**src/rtl/pipe_hazard_ctrl_pkg.sv**
```systemverilog
// Shared types and helpers for the pipeline hazard controller.
package pipe_hazard_ctrl_pkg;

  typedef enum logic [0:0] {
    StRun     = 1'b0,
    StMemWait = 1'b1
  } phc_state_e;

  localparam logic [4:0] RegX0 = 5'd0;

  function automatic logic src_hit(logic use_src, logic [4:0] rs, logic [4:0] rd);
    return use_src && (rs == rd);
  endfunction

endpackage

```
**src/rtl/pipe_perf_cnt.sv**
```systemverilog
// Enable-gated performance counter, wraps modulo 2^CNT_W, synchronous reset.
module pipe_perf_cnt #(
  parameter int unsigned CNT_W = 32
) (
  input  logic             clk,
  input  logic             rst,
  input  logic             en_i,
  output logic [CNT_W-1:0] cnt_o
);

  logic [CNT_W-1:0] cnt_q, cnt_d;

  always_comb begin
    cnt_d = cnt_q;
    if (en_i) cnt_d = cnt_q + 1'b1;
  end

  always_ff @(posedge clk) begin
    if (rst) cnt_q <= '0;
    else     cnt_q <= cnt_d;
  end

  assign cnt_o = cnt_q;

endmodule

```
**src/rtl/pipe_hazard_ctrl.sv**
```systemverilog
// Pipeline stall/flush/redirect controller: memory wait > taken redirect > load-use.
module pipe_hazard_ctrl
  import pipe_hazard_ctrl_pkg::*;
#(
  parameter int unsigned XLEN        = 32,
  parameter int unsigned MEM_TIMEOUT = 255,
  parameter int unsigned CNT_W       = 32
) (
  input  logic             clk,
  input  logic             rst,
  input  logic             id_valid,
  input  logic [4:0]       id_rs1,
  input  logic [4:0]       id_rs2,
  input  logic             id_use_rs1,
  input  logic             id_use_rs2,
  input  logic             ex_valid,
  input  logic             ex_is_load,
  input  logic [4:0]       ex_rd,
  input  logic             branch_taken,
  input  logic [XLEN-1:0]  branch_target,
  input  logic             mem_req_valid,
  input  logic             mem_ready,
  output logic             pc_stall,
  output logic             if_id_stall,
  output logic             if_id_flush,
  output logic             id_ex_bubble,
  output logic             ex_mem_stall,
  output logic             redirect_valid,
  output logic [XLEN-1:0]  redirect_pc,
  output logic             mem_timeout,
  output logic [CNT_W-1:0] cnt_lu_stall,
  output logic [CNT_W-1:0] cnt_mem_stall,
  output logic [CNT_W-1:0] cnt_redirect
);

  localparam int unsigned WaitW = (MEM_TIMEOUT > 1) ? $clog2(MEM_TIMEOUT + 1) : 1;

  phc_state_e       state_q, state_d;
  logic [WaitW-1:0] wait_q, wait_d;
  logic             timeout_q, timeout_d;

  logic mem_wait, redirect, load_use;
  logic lu_evt, redir_evt;

  // Hazards are masked during reset so every control output reads 0.
  assign mem_wait = ~rst & mem_req_valid & ~mem_ready;
  assign redirect = ~rst & ex_valid & branch_taken;
  assign load_use = ~rst & ex_valid & ex_is_load & (ex_rd != RegX0) & id_valid &
                    (src_hit(id_use_rs1, id_rs1, ex_rd) | src_hit(id_use_rs2, id_rs2, ex_rd));

  assign redir_evt = redirect & ~mem_wait;
  assign lu_evt    = load_use & ~mem_wait & ~redirect;

  always_comb begin
    pc_stall       = 1'b0;
    if_id_stall    = 1'b0;
    if_id_flush    = 1'b0;
    id_ex_bubble   = 1'b0;
    ex_mem_stall   = 1'b0;
    redirect_valid = 1'b0;
    redirect_pc    = '0;
    if (mem_wait) begin
      pc_stall     = 1'b1;
      if_id_stall  = 1'b1;
      ex_mem_stall = 1'b1;
    end else if (redirect) begin
      redirect_valid = 1'b1;
      redirect_pc    = branch_target;
      if_id_flush    = 1'b1;
      id_ex_bubble   = 1'b1;
    end else if (load_use) begin
      pc_stall     = 1'b1;
      if_id_stall  = 1'b1;
      id_ex_bubble = 1'b1;
    end
  end

  always_comb begin
    state_d   = mem_wait ? StMemWait : StRun;
    wait_d    = wait_q;
    timeout_d = timeout_q;
    if (mem_wait) begin
      // The first wait cycle comes from RUN; it restarts the count at 1.
      if (state_q == StRun) begin
        wait_d = WaitW'(1);
      end else if (wait_q != WaitW'(MEM_TIMEOUT)) begin
        wait_d = wait_q + 1'b1;
      end
      if ((MEM_TIMEOUT != 0) && (wait_d == WaitW'(MEM_TIMEOUT))) timeout_d = 1'b1;
    end
  end

  always_ff @(posedge clk) begin
    if (rst) begin
      state_q   <= StRun;
      wait_q    <= '0;
      timeout_q <= 1'b0;
    end else begin
      state_q   <= state_d;
      wait_q    <= wait_d;
      timeout_q <= timeout_d;
    end
  end

  assign mem_timeout = timeout_q;

  pipe_perf_cnt #(.CNT_W(CNT_W)) u_cnt_lu (
    .clk   (clk),
    .rst   (rst),
    .en_i  (lu_evt),
    .cnt_o (cnt_lu_stall)
  );

  pipe_perf_cnt #(.CNT_W(CNT_W)) u_cnt_mem (
    .clk   (clk),
    .rst   (rst),
    .en_i  (mem_wait),
    .cnt_o (cnt_mem_stall)
  );

  pipe_perf_cnt #(.CNT_W(CNT_W)) u_cnt_redir (
    .clk   (clk),
    .rst   (rst),
    .en_i  (redir_evt),
    .cnt_o (cnt_redirect)
  );

endmodule
```
**config.mk**
```make
export PLATFORM = asap7
export DESIGN_NAME = pipe_hazard_ctrl
export DESIGN_NICKNAME = d
export VERILOG_FILES = /design/src/rtl/pipe_hazard_ctrl_pkg.sv /design/src/rtl/pipe_perf_cnt.sv /design/src/rtl/pipe_hazard_ctrl.sv
export SDC_FILE = /design/constraint.sdc
export NUM_CORES = 1
export LEC_CHECK = 0
export BUFFER_PORTS_ARGS = -buffer_cell BUFx2_ASAP7_75t_R
export CORE_MARGIN = 2
export CORE_UTILIZATION = 54
export CORNER = TC
export DETAILED_ROUTE_END_ITERATION = 12
export GPL_ROUTABILITY_DRIVEN = 0
export PLACE_DENSITY = 0.92
export SLEW_MARGIN = 0
export SYNTH_ARGS = -nofsm -noshare
export SYNTH_HDL_FRONTEND = slang
export SYNTH_HIERARCHICAL = 1
export SYNTH_MINIMUM_KEEP_SIZE = 0
export SYNTH_SLANG_ARGS = --single-unit
```
**constraint.sdc**
```tcl
# times in ps, capacitances in fF
create_clock -name clk -period 460 [get_ports clk]
set_clock_uncertainty 10 [all_clocks]
set_input_delay 23 -clock clk [delete_from_list [all_inputs] [get_ports clk]]
set_output_delay 23 -clock clk [all_outputs]
set_load 5 [all_outputs]
```
==> load_flow_metrics.sql <==
INSERT INTO impl_metrics (metric_group, metric, value, unit) VALUES
('global_route', 'grt_usage', '8.58', '%'),
('logic_synthesis', 'syn_inst', '693', ''),
('logic_synthesis', 'synth-main-ff-cell', 'DFFHQNx1_ASAP7_75t_R', ''),
('cts', 'cts.sink_count', '106', ''),
('cts', 'postCtsSetupBuffers', '0', ''),
('power', 'comb_power_share', '7.6', '%'),
('global_route', 'grt_start_max_net_pins', '37', ''),
('critical_path', 'criticalPathCategory', 'input pin to flop', ''),
('timing', 'setup_total_negative_slack', '0', 'ps'),
('critical_path', 'timing.critical_path.to_type', 'flop', ''),
('final_layout', 'antennaDiodeCount', '0', ''),
('critical_path', 'reg2reg_slack', '126', 'ps'),
('power', 'ir_worst_vdd', '2330', 'uV'),
('floorplanning', 'dieHeight', '16.6', 'um'),
('critical_path', 'rr_startpoint', 'u_cnt_mem/cnt_o[0]', ''),
('critical_path', 'cp_top_family', 'simple AND/OR/NAND/NOR gates', ''),
('floorplanning', 'dieWidth', '16.6', 'um'),
('route', 'drtAntennaViolNets', '0', ''),
('place', 'detailedPlacementHpwl', '1.60', 'mm'),
('logic_synthesis', 'postSynth.asyncResetShare', '0', '%'),
('logic_synthesis', 'ys_seq_elements', '106', ''),
('route', 'firstDrtPassIters', '4', ''),
('floorplanning', 'floorplan.initialDensity', '55.2', '%'),
('final_layout', 'layout.cells.most_common', 'BUFx2_ASAP7_75t_R', ''),
('critical_path', 'worst_ep_required_time', '503', 'ps'),
('timing', 'worst_tran_pin_value', '215', 'ps'),
('timing', 'rsz0062_at_grt', 'no', ''),
('floorplanning', 'dieArea', '276', 'sq um'),
('cts', 'hold_buffers', '7', ''),
('critical_path', 'crit_fanout', '13', ''),
('critical_path', 'r2r.worst_path.cells', '5', ''),
('logic_synthesis', 'yosysSeqAreaShare', '36.0', '%'),
('final_layout', 'drive_gt1_share', '45.4', '%'),
('logic_synthesis', 'syn-cell-area', '85.8', 'sq um'),
('final_layout', 'synthToLayoutAreaGrowth', '19.7', '%'),
('floorplanning', 'design.portCount', '192', ''),
('cts', 'cts-root-to-sink-buffers', '2', ''),
('min_path', 'hold_start', 'mem_ready', ''),
('power', 'power.share.sequential', '57.8', '%'),
('timing', 'timing_hold_violations_final', '0', ''),
('power', 'pwr_density_cell', '4580', 'mW/mm^2'),
('critical_path', 'arrival', '396', 'ps'),
('power', 'power_report.internal_total', '0.356', 'mW'),
('route', 'drc', '0', ''),
('timing', 'finalCriticalPeriod', '353', 'ps'),
('critical_path', 'setup.worst_path.start_class', 'input pin', ''),
('cts', 'cts_tree', 'done', ''),
('status', 'status', 'completed', ''),
('job', 'max_cap_viol_count', '0', ''),
('cts', 'cts_made_buffers', '9', ''),
('logic_synthesis', 'warning_count_from_the_yosys_run', '35', ''),
('cts', 'clkLatencyLatePin', '68', 'ps'),
('min_path', 'worstHoldEndpoint', 'state_q', ''),
('place', 'io_buffers', '191', ''),
('power', 'static-leakage-power', '106', 'nW'),
('power', 'switching_fraction', '24.4', '%'),
('route', 'average_wire_per_cell_in_the_routed_design', '2.06', 'um'),
('final_layout', 'finalCoreUtilization', '66.0', '%'),
('timing', 'fin_ws', '107', 'ps'),
('logic_synthesis', 'ys_types', '29', ''),
('logic_synthesis', 'synth.avg_cell_area', '0.124', 'sq um'),
('global_route', 'grt_pass1_vias', '6076', ''),
('power', 'power.total', '0.471', 'mW'),
('floorplanning', 'core_area', '156', 'sq um'),
('cts', 'cts.root.buffer_cell', 'BUFx4_ASAP7_75t_R', ''),
('cts', 'cts-resized-gates', '0', ''),
('critical_path', 'crit-reg2reg-capture', 'u_cnt_mem/cnt_o[21]', ''),
('timing', 'timing.final.crit_share', '76.7', '%'),
('route', 'wire_length_after_detailed_routing', '2.00', 'mm'),
('cts', 'h-tree-depth', '3', ''),
('final_layout', 'fin_nets', '933', '');
## metal layers
metal	wire length (um)	vias up	GRT usage (%)
M4	245	112	4.35
M7	0	-	0
M5	104	0	3.04
M3	916	472	16.6
M2	734	3379	17.9
M1	-	2660	-
M6	0	0	0
## cell usage after synthesis, types with 5 or more instances
| library cell | instances | share of area [%] |
|---|---|---|
| AND2x2_ASAP7_75t_R | 81 | 8.3 |
| AND3x1_ASAP7_75t_R | 43 | 4.4 |
| AO21x1_ASAP7_75t_R | 6 | 0.61 |
| BUFx2_ASAP7_75t_R | 20 | 1.7 |
| BUFx3_ASAP7_75t_R | 5 | 0.51 |
| DFFHQNx1_ASAP7_75t_R | 106 | 36 |
| INVx1_ASAP7_75t_R | 111 | 5.7 |
| NAND2x1_ASAP7_75t_R | 16 | 1.6 |
| OA211x2_ASAP7_75t_R | 10 | 1.4 |
| OA21x2_ASAP7_75t_R | 6 | 0.71 |
| OAI21x1_ASAP7_75t_R | 37 | 5.0 |
| OR2x2_ASAP7_75t_R | 21 | 2.1 |
| OR3x1_ASAP7_75t_R | 67 | 6.8 |
| OR4x1_ASAP7_75t_R | 48 | 5.7 |
| OR4x2_ASAP7_75t_R | 20 | 2.7 |
| OR5x1_ASAP7_75t_R | 13 | 1.8 |
| XNOR2x1_ASAP7_75t_R | 18 | 3.7 |
| XNOR2x2_ASAP7_75t_R | 41 | 7.7 |
## power by group through the flow
stage | Sequential [mW] | Clock, mW | Combinational [mW]
2_1_floorplan | 0.284 | 0 | 0.0221
3_3_place_gp | 0.284 | 0 | 0.0346
3_5_place_dp | 0.284 | 0 | 0.0349
4_1_cts | 0.272 | 0.164 | 0.0358
5_1_grt | 0.272 | 0.173 | 0.0372
6_report | 0.272 | 0.163 | 0.0356
## worst reg2reg max path: cells and delay by family, from the launching register on
family / cells / stage delay [ps]
flops: 1 / 75
simple gates: 4 / 207
xor+xnor: 1 / 29
## kinds of logic (layout without fill, tap and decap cells)
logic type,after synthesis,after routing,share of synthesized area [%]
and+or+nand+nor,321,321,35.1
buffers and inverters,139,327,8.38
DFF,106,106,36.0
xor gates and xnor gates,59,59,11.3
AOI/OAI and AO/OA,68,68,9.14
## cell type report
| type | count | area, sq um | share of cell area, % |
|---|---|---|---|
| Tap cell | 92 | 2.68 | 2.61 |
| Sequential cell | 106 | 30.9 | 30.1 |
| Multi-Input combinational cell | 448 | 47.7 | 46.5 |
| Clock buffer | 12 | 1.55 | 1.50 |
| Timing Repair Buffer | 200 | 14.6 | 14.2 |
| Clock inverter | 4 | 0.379 | 0.369 |
| Inverter | 111 | 4.86 | 4.73 |
## through the flow
step                instances  hold WS [ps]  cell area [sq um]
floorplan                 693          7.87               85.8
global placement          950          38.3                100
detailed placement        950          39.8                100
CTS                       973          6.01                103
global route              973          10.0                103
finish                    973          9.64                103
## worst max path at each step
stage,from,end,slack [ps],depth (start not counted)
after detailed placement,rst,u_cnt_lu/cnt_o[21],50,10
after global placement,rst,u_cnt_lu/cnt_o[21],55,10
final,rst,u_cnt_lu/cnt_o[21],107,11
after floorplan,ex_rd[4],u_cnt_lu/cnt_o[15],111,10
after CTS,rst,u_cnt_lu/cnt_o[21],111,11
after global routing,rst,u_cnt_lu/cnt_o[21],99,11
## registers in the layout (all words and copies together) (netlist names)
| register | cells |
|---|---|
| wait_q | 8 |
| mem_timeout | 1 |
| u_cnt_mem/cnt_o | 32 |
| state_q | 1 |
| u_cnt_lu/cnt_o | 32 |
| u_cnt_redir/cnt_o | 32 |
No activity file was read; power rests on OpenSTA's default activity.
